$ cat src/rtl/match_controller_pkg.sv
// Shared types and constants for the tic-tac-toe match controller.
package match_controller_pkg;

  typedef enum logic [2:0] {
    IDLE,
    PLAY,
    CHECK,
    ROUND_END,
    MATCH_OVER
  } state_e;

  localparam logic [1:0] WIN_NONE = 2'b00;
  localparam logic [1:0] WIN_P0   = 2'b01;
  localparam logic [1:0] WIN_P1   = 2'b10;
  localparam logic [1:0] WIN_DRAW = 2'b11;

  localparam logic [3:0] MAX_MOVES = 4'd9;

  // One-hot per-player code used for acks and the match winner.
  function automatic logic [1:0] player_code(input logic p);
    return p ? 2'b10 : 2'b01;
  endfunction

endpackage

$ cat src/rtl/match_controller_cycle_timer.sv
// Down-counting wait timer: load on start, done while the count sits at terminal value 1.
module match_controller_cycle_timer #(
  parameter int W = 5
) (
  input  logic         clk,
  input  logic         rst_n,
  input  logic         start,
  input  logic [W-1:0] load_val,
  output logic         done
);

  logic [W-1:0] cnt_q, cnt_d;

  always_comb begin
    cnt_d = cnt_q;
    if (start) begin
      cnt_d = load_val;
    end else if (cnt_q != '0) begin
      cnt_d = cnt_q - 1'b1;
    end
  end

  always_ff @(posedge clk or negedge rst_n) begin
    if (!rst_n) begin
      cnt_q <= '0;
    end else begin
      cnt_q <= cnt_d;
    end
  end

  assign done = (cnt_q == W'(1));

endmodule

$ cat src/rtl/match_controller.sv
// Tic-tac-toe match sequencer: turn arbitration, win sampling, scores, round/match control.
//   state      | meaning
//   IDLE       | after reset, waiting for start
//   PLAY       | waiting for the turn player's move request
//   CHECK      | waiting for the checker, then sampling win_signal once
//   ROUND_END  | holding the round result before clearing the board
//   MATCH_OVER | winner declared, everything frozen until start
module match_controller
  import match_controller_pkg::*;
#(
  parameter int WIN_TARGET  = 3,
  parameter int SCORE_W     = 5,
  parameter int CHECK_LAT   = 2,
  parameter int HOLD_CYCLES = 16
) (
  input  logic               clk,
  input  logic               globalReset_n,
  input  logic               start,
  input  logic [1:0]         move_req,
  input  logic [1:0]         win_signal,
  output logic [1:0]         move_ack,
  output logic               turn,
  output logic               board_clear,
  output logic [SCORE_W-1:0] score0,
  output logic [SCORE_W-1:0] score1,
  output logic [SCORE_W-1:0] draws,
  output logic               match_over,
  output logic [1:0]         match_winner
);

  localparam int TMR_MAX = ((CHECK_LAT + 1) > HOLD_CYCLES) ? (CHECK_LAT + 1) : HOLD_CYCLES;
  localparam int TMR_W   = $clog2(TMR_MAX + 1);
  localparam logic [SCORE_W-1:0] SCORE_MAX = '1;
  localparam logic [SCORE_W-1:0] WIN_TGT   = SCORE_W'(WIN_TARGET);

  state_e             state_q, state_d;
  logic               turn_q, turn_d;
  logic               first_q, first_d;
  logic [3:0]         cnt_q, cnt_d;
  logic [SCORE_W-1:0] score0_q, score0_d;
  logic [SCORE_W-1:0] score1_q, score1_d;
  logic [SCORE_W-1:0] draws_q, draws_d;
  logic [1:0]         ack_q, ack_d;
  logic               clear_q, clear_d;
  logic               over_q, over_d;
  logic [1:0]         winner_q, winner_d;

  logic               tmr_start;
  logic [TMR_W-1:0]   tmr_load;
  logic               tmr_done;

  function automatic logic [SCORE_W-1:0] sat_inc(input logic [SCORE_W-1:0] v);
    return (v == SCORE_MAX) ? v : v + 1'b1;
  endfunction

  match_controller_cycle_timer #(.W(TMR_W)) u_timer (
    .clk      (clk),
    .rst_n    (globalReset_n),
    .start    (tmr_start),
    .load_val (tmr_load),
    .done     (tmr_done)
  );

  always_comb begin
    state_d   = state_q;
    turn_d    = turn_q;
    first_d   = first_q;
    cnt_d     = cnt_q;
    score0_d  = score0_q;
    score1_d  = score1_q;
    draws_d   = draws_q;
    over_d    = over_q;
    winner_d  = winner_q;
    ack_d     = 2'b00;
    clear_d   = 1'b0;
    tmr_start = 1'b0;
    tmr_load  = '0;

    unique case (state_q)
      IDLE, MATCH_OVER: begin
        if (start) begin
          clear_d  = 1'b1;
          score0_d = '0;
          score1_d = '0;
          draws_d  = '0;
          cnt_d    = '0;
          first_d  = 1'b0;
          turn_d   = 1'b0;
          over_d   = 1'b0;
          winner_d = 2'b00;
          state_d  = PLAY;
        end
      end
      PLAY: begin
        if (move_req[turn_q]) begin
          ack_d     = player_code(turn_q);
          cnt_d     = cnt_q + 4'd1;
          tmr_start = 1'b1;
          tmr_load  = TMR_W'(CHECK_LAT + 1);
          state_d   = CHECK;
        end
      end
      CHECK: begin
        if (tmr_done) begin
          tmr_load = TMR_W'(HOLD_CYCLES);
          unique case (win_signal)
            WIN_P0:   score0_d = sat_inc(score0_q);
            WIN_P1:   score1_d = sat_inc(score1_q);
            WIN_DRAW: draws_d  = sat_inc(draws_q);
            default: begin
              if (cnt_q >= MAX_MOVES) begin
                draws_d = sat_inc(draws_q);
              end
            end
          endcase
          if (win_signal == WIN_NONE && cnt_q < MAX_MOVES) begin
            turn_d  = ~turn_q;
            state_d = PLAY;
          end else begin
            tmr_start = 1'b1;
            state_d   = ROUND_END;
          end
        end
      end
      ROUND_END: begin
        if (tmr_done) begin
          if (score0_q == WIN_TGT || score1_q == WIN_TGT) begin
            over_d   = 1'b1;
            winner_d = player_code(score1_q == WIN_TGT);
            state_d  = MATCH_OVER;
          end else begin
            clear_d = 1'b1;
            cnt_d   = '0;
            first_d = ~first_q;
            turn_d  = ~first_q;
            state_d = PLAY;
          end
        end
      end
      default: state_d = IDLE;
    endcase
  end

  always_ff @(posedge clk or negedge globalReset_n) begin
    if (!globalReset_n) begin
      state_q  <= IDLE;
      turn_q   <= 1'b0;
      first_q  <= 1'b0;
      cnt_q    <= '0;
      score0_q <= '0;
      score1_q <= '0;
      draws_q  <= '0;
      ack_q    <= 2'b00;
      clear_q  <= 1'b0;
      over_q   <= 1'b0;
      winner_q <= 2'b00;
    end else begin
      state_q  <= state_d;
      turn_q   <= turn_d;
      first_q  <= first_d;
      cnt_q    <= cnt_d;
      score0_q <= score0_d;
      score1_q <= score1_d;
      draws_q  <= draws_d;
      ack_q    <= ack_d;
      clear_q  <= clear_d;
      over_q   <= over_d;
      winner_q <= winner_d;
    end
  end

  assign move_ack     = ack_q;
  assign turn         = turn_q;
  assign board_clear  = clear_q;
  assign score0       = score0_q;
  assign score1       = score1_q;
  assign draws        = draws_q;
  assign match_over   = over_q;
  assign match_winner = winner_q;

endmodule

$ cat config.mk
export PLATFORM = ihp-sg13g2
export DESIGN_NAME = match_controller
export DESIGN_NICKNAME = d
export VERILOG_FILES = /design/src/rtl/match_controller_pkg.sv /design/src/rtl/match_controller_cycle_timer.sv /design/src/rtl/match_controller.sv
export SDC_FILE = /design/constraint.sdc
export NUM_CORES = 1
export LEC_CHECK = 0
export BUFFER_PORTS_ARGS = -buffer_cell sg13g2_buf_2
export CAP_MARGIN = 15
export CORE_AREA = 20 20 100 103
export DETAILED_ROUTE_END_ITERATION = 8
export DIE_AREA = 0 0 120 123
export PLACE_DENSITY = 0.79
export SKIP_CTS_REPAIR_TIMING = 1
export SYNTH_ARGS = -nofsm -noshare
export SYNTH_HDL_FRONTEND = slang
export SYNTH_SLANG_ARGS = --single-unit
export TNS_END_PERCENT = 20
$ cat constraint.sdc
create_clock -name clk -period 1.7 [get_ports clk]
set_input_delay 0.255 -clock clk [delete_from_list [all_inputs] [get_ports clk]]
set_output_delay 0.255 -clock clk [all_outputs]
set_load 0.005 [all_outputs]
## After elaboration in Yosys (flattened, before gate mapping)

Cells that the tools add are included.

- Muxes and demuxes: 59
- Magnitude comparators: 3
- Bitwise operators: 2
- Divide/modulo/power cells: 0
- Reductions and logical operators: 20
- Add/subtract/negate cells: 5
- Equal/unequal tests: 26
- Shift-type cells: 0
- Multiply operators: 0

Operator list:

| operator | count |
|---|---|
| 5-bit two-way mux | 13 |
| 5-bit case mux with 2 select lines | 5 |
| 2-bit != test, second input constant | 10 |
| 5-bit AND reduction | 4 |
| 2-bit two-way mux | 9 |
| 4-bit two-way mux | 4 |
| 5-bit by 1-bit adder with 5-bit output, second input constant | 3 |
| 5-bit equality test, second input constant | 3 |
| 1-bit two-way mux | 15 |
| 3-bit two-way mux | 5 |
| 3-bit case mux with 4 select lines | 1 |
| 4-bit case mux with 3 select lines | 1 |
| 4-bit AND reduction | 3 |
| 5-bit by 2-bit equality test with 1-bit output, second input constant | 2 |
| 1-bit case mux with 2 select lines | 4 |
| 3-bit by 2-bit equality test with 1-bit output, second input constant | 2 |
| 6-bit AND reduction | 1 |
| 2-bit nonzero test | 3 |
| 3-bit nonzero test | 2 |
| 5-bit by 1-bit equality test with 1-bit output, second input constant | 1 |
| 5-bit nonzero test | 1 |
| 5-bit by 1-bit subtractor with 5-bit output, second input constant | 1 |
| 4-bit by 1-bit adder with 4-bit output, second input constant | 1 |
| 2-bit equality test, second input constant | 2 |
| 16 further kinds | 19 |

- Memory bits (writable): 0
- Input bits: 7
- Latch bits: 0
- Logic and storage cells: 127
- Memories: 0
- Register bits after elaboration: 35
- Output and inout bits: 22
- ROM bits: 0

## Longest topological paths before layout

Gate-level depths: netlist of the first run.

- Depth in word-level cells: 6
- Mapped depth: 7
- Mapped depth without buffers: 5

## By module

From an unflattened synthesis of the first run, not the netlist that was laid out.

- Cell total of the unflattened synthesis: 231
- Area, all modules: 3563.3 um^2

Modules (own cells, without submodules):

| module | area each (um^2) | cells an instance | instances | seq. area each (um^2) |
|---|---|---|---|---|
| match_controller | 3084.3 | 203 | 1 | 1469.7 |
| match_controller_cycle_timer | 479.0 | 28 | 1 | 244.9 |

## Worst setup path before layout of the first run

Ideal clock, no wire load.

- Path kind: flip-flop to flip-flop
- Start: register u_timer.cnt_q[2]
- End: register cnt_q[2]
- Buffers on the path: 1
- Library setup time: 122 ps
- Stages on the path, launching flop included: 7
- Arrival: 1034 ps
- Setup slack: 544 ps
- Clock period less this slack: 1156 ps
- Cell sequence: dfrbpq_1 -> nor4_2 -> and2_2 -> buf_8 -> nand3_1 -> a221oi_1 -> o21ai_1

- Cells in the longest elaborated chain, start to end: 3

RTL lines:

| item | line | text |
|---|---|---|
| from (decl) | match_controller_cycle_timer.sv:12 | `logic [W-1:0] cnt_q, cnt_d;` |
| from (signal assigned) | match_controller_cycle_timer.sv:27 | `cnt_q <= cnt_d;` |
| 5-bit by 1-bit equality test with 1-bit output | match_controller_cycle_timer.sv:31 | `assign done = (cnt_q == W'(1));` |
| 2-bit != test (no source line) | - |  |
| 5-bit AND reduction (no source line) | - |  |
| to (signal assigned) | match_controller.sv:161 | `cnt_q <= cnt_d;` |
| to (decl) | match_controller.sv:39 | `logic [3:0] cnt_q, cnt_d;` |

Every way passes these cells.
A chain may end at the register's enable or synchronous reset.

## Final worst setup path of the first run

- Start: register state_q[2]
- End: register draws_q[3] (netlist: draws[3])

- Cells in the longest elaborated chain, start to end: 4

RTL lines:

| item | line | text |
|---|---|---|
| from (decl) | match_controller.sv:36 | `state_e state_q, state_d;` |
| from (signal assigned) | match_controller.sv:158 | `state_q <= state_d;` |
| 3-bit equality test or 3-bit zero test (tied branches) | match_controller.sv:79 | `unique case (state_q)` |
| 2-bit OR reduction | match_controller.sv:79 |  |
| 2-bit != test (no source line) or 2-bit nonzero test (tied branches) | - |  |
| 5-bit AND reduction (no source line) | - |  |
| to (signal assigned) | match_controller.sv:164 | `draws_q <= draws_d;` |
| to (decl) | match_controller.sv:42 | `logic [SCORE_W-1:0] draws_q, draws_d;` |

Several ways; a longest one is shown, not always the timed one.

==> results.txt, run 1 <==
Cell count after synthesis -> 221
Worst setup path class -> reg -> reg
WL final -> 6.26 mm
Max_cap viols -> 0
Number of global-route vias before repair -> 1,706
Clock root cell -> buf_4
Die Ht -> 123 um
Leak -> 167 nW
Hold WC Path Type -> in -> reg
Vias per std cell -> 6.41
Vias -> 1,723
Slew Limit Fails -> 0
Post-layout net count -> 273
Worst skew pair latency -> 0.22 ns
Setup violations, final -> 0
Share of the synthesized area in the top cell type -> 0.486
Die W -> 120 um
# Taps -> 0
CTS sink cnt -> 35
DRC Markers -> 0
Clk buf depth -> 2
Maximum fanout along the worst path -> 8
Main flop type after synthesis -> dfrbpq_1
Yosys Warn Count -> 1
Num CTS Buffers -> 9
Initial core utilization -> 0.557
Die area -> 0.0148 mm2
Iter 0 DRT Violations -> 61
Final Cycle Share -> 0.848
Worst Tran Pin Value -> 0.420 ns
PortBufs -> 28
Pre-antenna DRT Iters -> 4
N_diodes -> 0
Antenna Nets Post-Route -> 0
Critical Path Sink Type -> register
Metal2 Routed Length -> 3.41 mm
Initial antenna violation count -> 0
Synth cell types -> 30
GRT overflow -> 0
Most frequent cell after synthesis -> dfrbpq_1
WP data required -> 1.80 ns
Peak supply drop -> 4.33 mV
CTS tree -> built
Layout Area Growth over Synthesis -> 12.1%
Clock Pin Slew Worst Setup and Hold Paths -> 0.04 ns
Netlist Area Pre-Place -> 0.00353 mm2
Routability cong. -> 0.493
Layout cell share with drive strength beyond 1 -> 0.164
Seq/Total Area, Yosys -> 0.486
First-pass GRT wire length -> 10.1 mm
WL per Instance -> 23.3 um
Status -> completed
Max-fanout violation count -> 0
Pwr dens -> 731 mW/mm2
Setup_tns -> 0 ns
Critical Path Start Type -> register
Worst hold slack -> 0.203 ns
Fmax -> 694 MHz
Largest cells by area after synthesis -> dfrbpq_1 49%, o21ai_1 5.4%, a21oi_1 5.1%, nand3_1 4.1%, nand2_1 3.7%
HPWL after detailed placement -> 4.75 mm
Clock skew -> 0.00327 ns
Post-synth top cells -> 35 x dfrbpq_1, 21 x o21ai_1, 20 x a21oi_1
Largest net degree at the start of global routing -> 9
Fin crit period -> 1.44 ns
Synth Area per Inst -> 16.0 um2
Metal4 Wirelength -> 98 um
Metal3 WL post-DR -> 2.75 mm
H-tree depth -> 3
GR Util All Layers -> 0.0612
RSZ-0062 raised after global routing -> no
CP arrival -> 1.54 ns
Slew Limit Headroom -> 0.833
Cell taking the most area after synthesis -> dfrbpq_1
Boundary Pins -> 29
Core Area -> 0.00633 mm2
Syn_nets -> 228
Final Hold Fails -> 0
Site Rows -> 21
Number of synthesized register bits -> 35
Pwr Total -> 0.00289 W
==> path summary, 6_finish.rpt <==
path | from | endpoint | slack, ns | depth (start not counted)
max reg2reg | state_q[2] | draws[3] | 0.26 | 6
max in group asynchronous | globalReset_n | first_q | 1.04 | 3
min in group asynchronous | globalReset_n | match_over | 0.26 | 1
max | state_q[2] | draws[3] | 0.26 | 6
min | move_req[1] | move_ack[1] | 0.20 | 2
min reg2reg | first_q | first_q | 0.29 | 1
==> worst max-delay path: stages, from the launching register on <==
cell	delay [ns]
dfrbpq_1	0.22
nand2b_1	0.15
nand2b_2	0.21
a221oi_1	0.41
buf_1	0.18
nand3b_1	0.08
nand3_1	0.08
==> per-layer routing <==
layer,part of all wire,GRT usage,up-vias
Metal5,0,0,-
Metal1,-,-,911
Metal3,0.44,0.0980,27
Metal2,0.54,0.153,785
Metal4,0.016,0,0
==> placed cells by master, fill, tap and decap left out <==
master,n
nand4_1,8
and2_2,1
a21oi_1,20
buf_2,28
nor2_1,15
and3_1,3
nor3_1,4
or3_1,4
nor4_1,3
nand3_1,16
inv_1,21
or4_2,2
nand2b_1,5
nand2b_2,1
mux2_1,6
nor2b_1,3
nand3b_1,7
nor4_2,1
nand2_1,18
a221oi_1,5
and2_1,8
or2_1,2
buf_4,10
buf_1,12
and4_1,2
dfrbpq_1,35
or2_2,1
a22oi_1,3
a21o_1,4
o21ai_1,21
==> cell families (layout without fill, tap and decap cells) <==
group | count (synthesis) | after routing | synth area share
buf+inv | 23 | 71 | 0.0489
simple gates | 104 | 104 | 0.284
compound gates | 53 | 53 | 0.150
flops | 35 | 35 | 0.486
mux | 6 | 6 | 0.0309
==> per-stage QoR <==
stage | instances | utilization | setup slack [ns] | cell area [um2]
global route | 269 | 0.625 | 0.115 | 3950
floorplan | 221 | - | 0.544 | 3530
CTS | 269 | 0.625 | 0.269 | 3950
finish | 269 | 0.625 | 0.258 | 3950
global placement | 255 | 0.600 | 0.357 | 3800
detailed placement | 255 | 0.600 | 0.275 | 3800
==> report_power, final <==
group | internal, W | switching, W
combinational | 0.000367 | 0.000488
clock | 0.000202 | 0.000190
sequential | 0.00147 | 0.000172
total | 0.00204 | 0.000850
==> registers in the layout, indices dropped and copies added (netlist names) <==
name	cells
cnt_q	4
move_ack	2
state_q	3
match_winner	2
u_timer.cnt_q	5
match_over	1
score1	5
turn	1
board_clear	1
draws	5
first_q	1
score0	5
==> final cells by class <==
type,count,area (um2)
multi-input cells,163,1640
clock buffers,9,131
flip-flops and latches,35,1710
inverters,16,87.1
clock inverters,5,27.2
repair buffers,41,356
fillers,331,2370
No activity file was read; power rests on OpenSTA's default activity.
==> run 2, diff against run 1 <==
--- a/config.mk
+++ b/config.mk
@@ -7,10 +7,10 @@
 export LEC_CHECK = 0
 export BUFFER_PORTS_ARGS = -buffer_cell sg13g2_buf_2
 export CAP_MARGIN = 15
-export CORE_AREA = 20 20 100 103
+export CORE_AREA = 20 20 104 107
 export DETAILED_ROUTE_END_ITERATION = 8
-export DIE_AREA = 0 0 120 123
-export PLACE_DENSITY = 0.79
+export DIE_AREA = 0 0 124 127
+export PLACE_DENSITY = 0.76
 export SKIP_CTS_REPAIR_TIMING = 1
 export SYNTH_ARGS = -nofsm -noshare
 export SYNTH_HDL_FRONTEND = slang
==> constraint.sdc (replaced) <==
create_clock -name clk -period 1.3 [get_ports clk]
set_input_delay 0.195 -clock clk [delete_from_list [all_inputs] [get_ports clk]]
set_output_delay 0.195 -clock clk [all_outputs]
set_load 0.005 [all_outputs]
==> results.txt, run 2 (synthesized netlist as in run 1, its figures left out) <==
Core Area -> 0.00695 mm2
Most frequent cells in the layout -> 34 x dfrbpq_1, 32 x buf_2, 21 x inv_1, 21 x o21ai_1, 20 x a21oi_1
Fmax -> 826 MHz
Pwr dens -> 954 mW/mm2
Slew Limit Headroom -> 0.884
H-tree depth -> 3
CTS tree -> built
Layout cell share with drive strength beyond 1 -> 0.179
Sequential Power Share -> 0.556
Critical Path Sink Type -> register
P_sw -> 0.00115 W
Max_cap viols -> 0
N_diodes -> 0
HPWL after detailed placement -> 5.10 mm
Pre-CTS WS -> 0.0365 ns
Placed cell area -> 0.00386 mm2
PortBufs -> 28
Pwr Total -> 0.00386 W
Largest net degree at the start of global routing -> 9
GRT overflow -> 0
# fillers -> 383
Num CTS Buffers -> 9
Number of global-route vias before repair -> 1,784
Die area -> 0.0157 mm2
Site Rows -> 22
Peak supply drop -> 7.86 mV
Clock power frac -> 0.134
Final setup margin -> 0.0897 ns
CTS sink cnt -> 35
Clock Pin Slew Worst Setup and Hold Paths -> 0.04 ns
Max-fanout violation count -> 0
Iter 0 DRT Violations -> 80
Critical Path Start Type -> register
Post-layout net count -> 284
Worst skew pair latency -> 0.22 ns
Finished layout cell area -> 0.00405 mm2
Commonest non-fill, non-tap cell in the layout -> dfrbpq_1
Maximum fanout along the worst path -> 7
Metal3 WL post-DR -> 3.03 mm
Die W -> 124 um
Clock skew -> 0.00424 ns
Final Hold Fails -> 0
WL per Instance -> 23.5 um
Fin crit period -> 1.21 ns
RSZ-0062 raised after global routing -> no
Clk buf depth -> 2
Metal4 Wirelength -> 126 um
Die Ht -> 127 um
Layout Area Growth over Synthesis -> 14.9%
Vias per std cell -> 6.39
Worst setup path class -> reg -> reg
Pint -> 0.00272 W
Leak -> 198 nW
WL final -> 6.58 mm
Boundary Pins -> 29
Vias -> 1,788
WP data required -> 1.40 ns
Worst hold slack -> 0.134 ns
GR Util All Layers -> 0.0600
Antenna Nets Post-Route -> 0
DRC Markers -> 0
# Taps -> 0
Metal2 Routed Length -> 3.43 mm
First-pass GRT wire length -> 10.6 mm
Pre-antenna DRT Iters -> 4
Initial antenna violation count -> 0
Clock root cell -> buf_4
CP arrival -> 1.32 ns
Status -> completed
Hold WC Path Type -> in -> reg
Setup violations, final -> 0
Initial core utilization -> 0.508
Sw Share -> 0.297
R2R cell count -> 6
Routability cong. -> 0.503
Hold Crit Depth -> 3
Worst Tran Pin Value -> 0.291 ns
Slew Limit Fails -> 0
Final Cycle Share -> 0.931
Combinational power share -> 0.311
Setup_tns -> 0 ns
[run 2: final cells by class]
type                            instances  area (um2)  area share
Timing Repair Buffer                   52         443       0.109
Clock inverter                          5        27.2     0.00672
Sequential cell                        35        1720       0.424
Inverter                               16        87.1      0.0215
Multi-Input combinational cell        163        1650       0.406
Clock buffer                            9         131      0.0323
[run 2: worst max-delay path: stages (launching register included)]
cell and delay, ns:
dfrbpq_1 0.24, nand2b_1 0.13, nand2b_2 0.14, a221oi_1 0.23, buf_2 0.17, nand4_1 0.12
nand3_1 0.06
[run 2: power groups by stage]
| stage | clock network (W) | registers (W) | logic [W] |
|---|---|---|---|
| after floorplan | 0 | 0.00212 | 0.000801 |
| after global placement | 0 | 0.00215 | 0.00117 |
| final | 0.000516 | 0.00215 | 0.00120 |
| after global routing | 0.000577 | 0.00218 | 0.00134 |
| after CTS | 0.000533 | 0.00214 | 0.00119 |
| after detailed placement | 0 | 0.00216 | 0.00118 |
[run 2: final timing paths]
check / end / from / slack, ns
setup / recovery: draws[2] / state_q[1] / 0.09
hold / removal: move_ack[0] / move_req[0] / 0.13
setup reg to reg: draws[2] / state_q[1] / 0.09
hold reg to reg: match_over / match_over / 0.30
max in group asynchronous: match_winner[0] / globalReset_n / 0.81
min in group asynchronous: score0[1] / globalReset_n / 0.20
[run 2: routing by layer]
layer / vias to the layer above / global-route usage / part of all wire
Metal5: - / 0 / 0
Metal4: 0 / 0 / 0.019
Metal3: 27 / 0.0983 / 0.46
Metal2: 820 / 0.148 / 0.52
Metal1: 941 / - / -
[run 2: per-stage QoR]
step | util | std cells
final | 0.583 | 280
after floorplan | - | 221
after global placement | 0.556 | 265
after CTS | 0.579 | 279
after global routing | 0.583 | 280
after detailed placement | 0.556 | 265
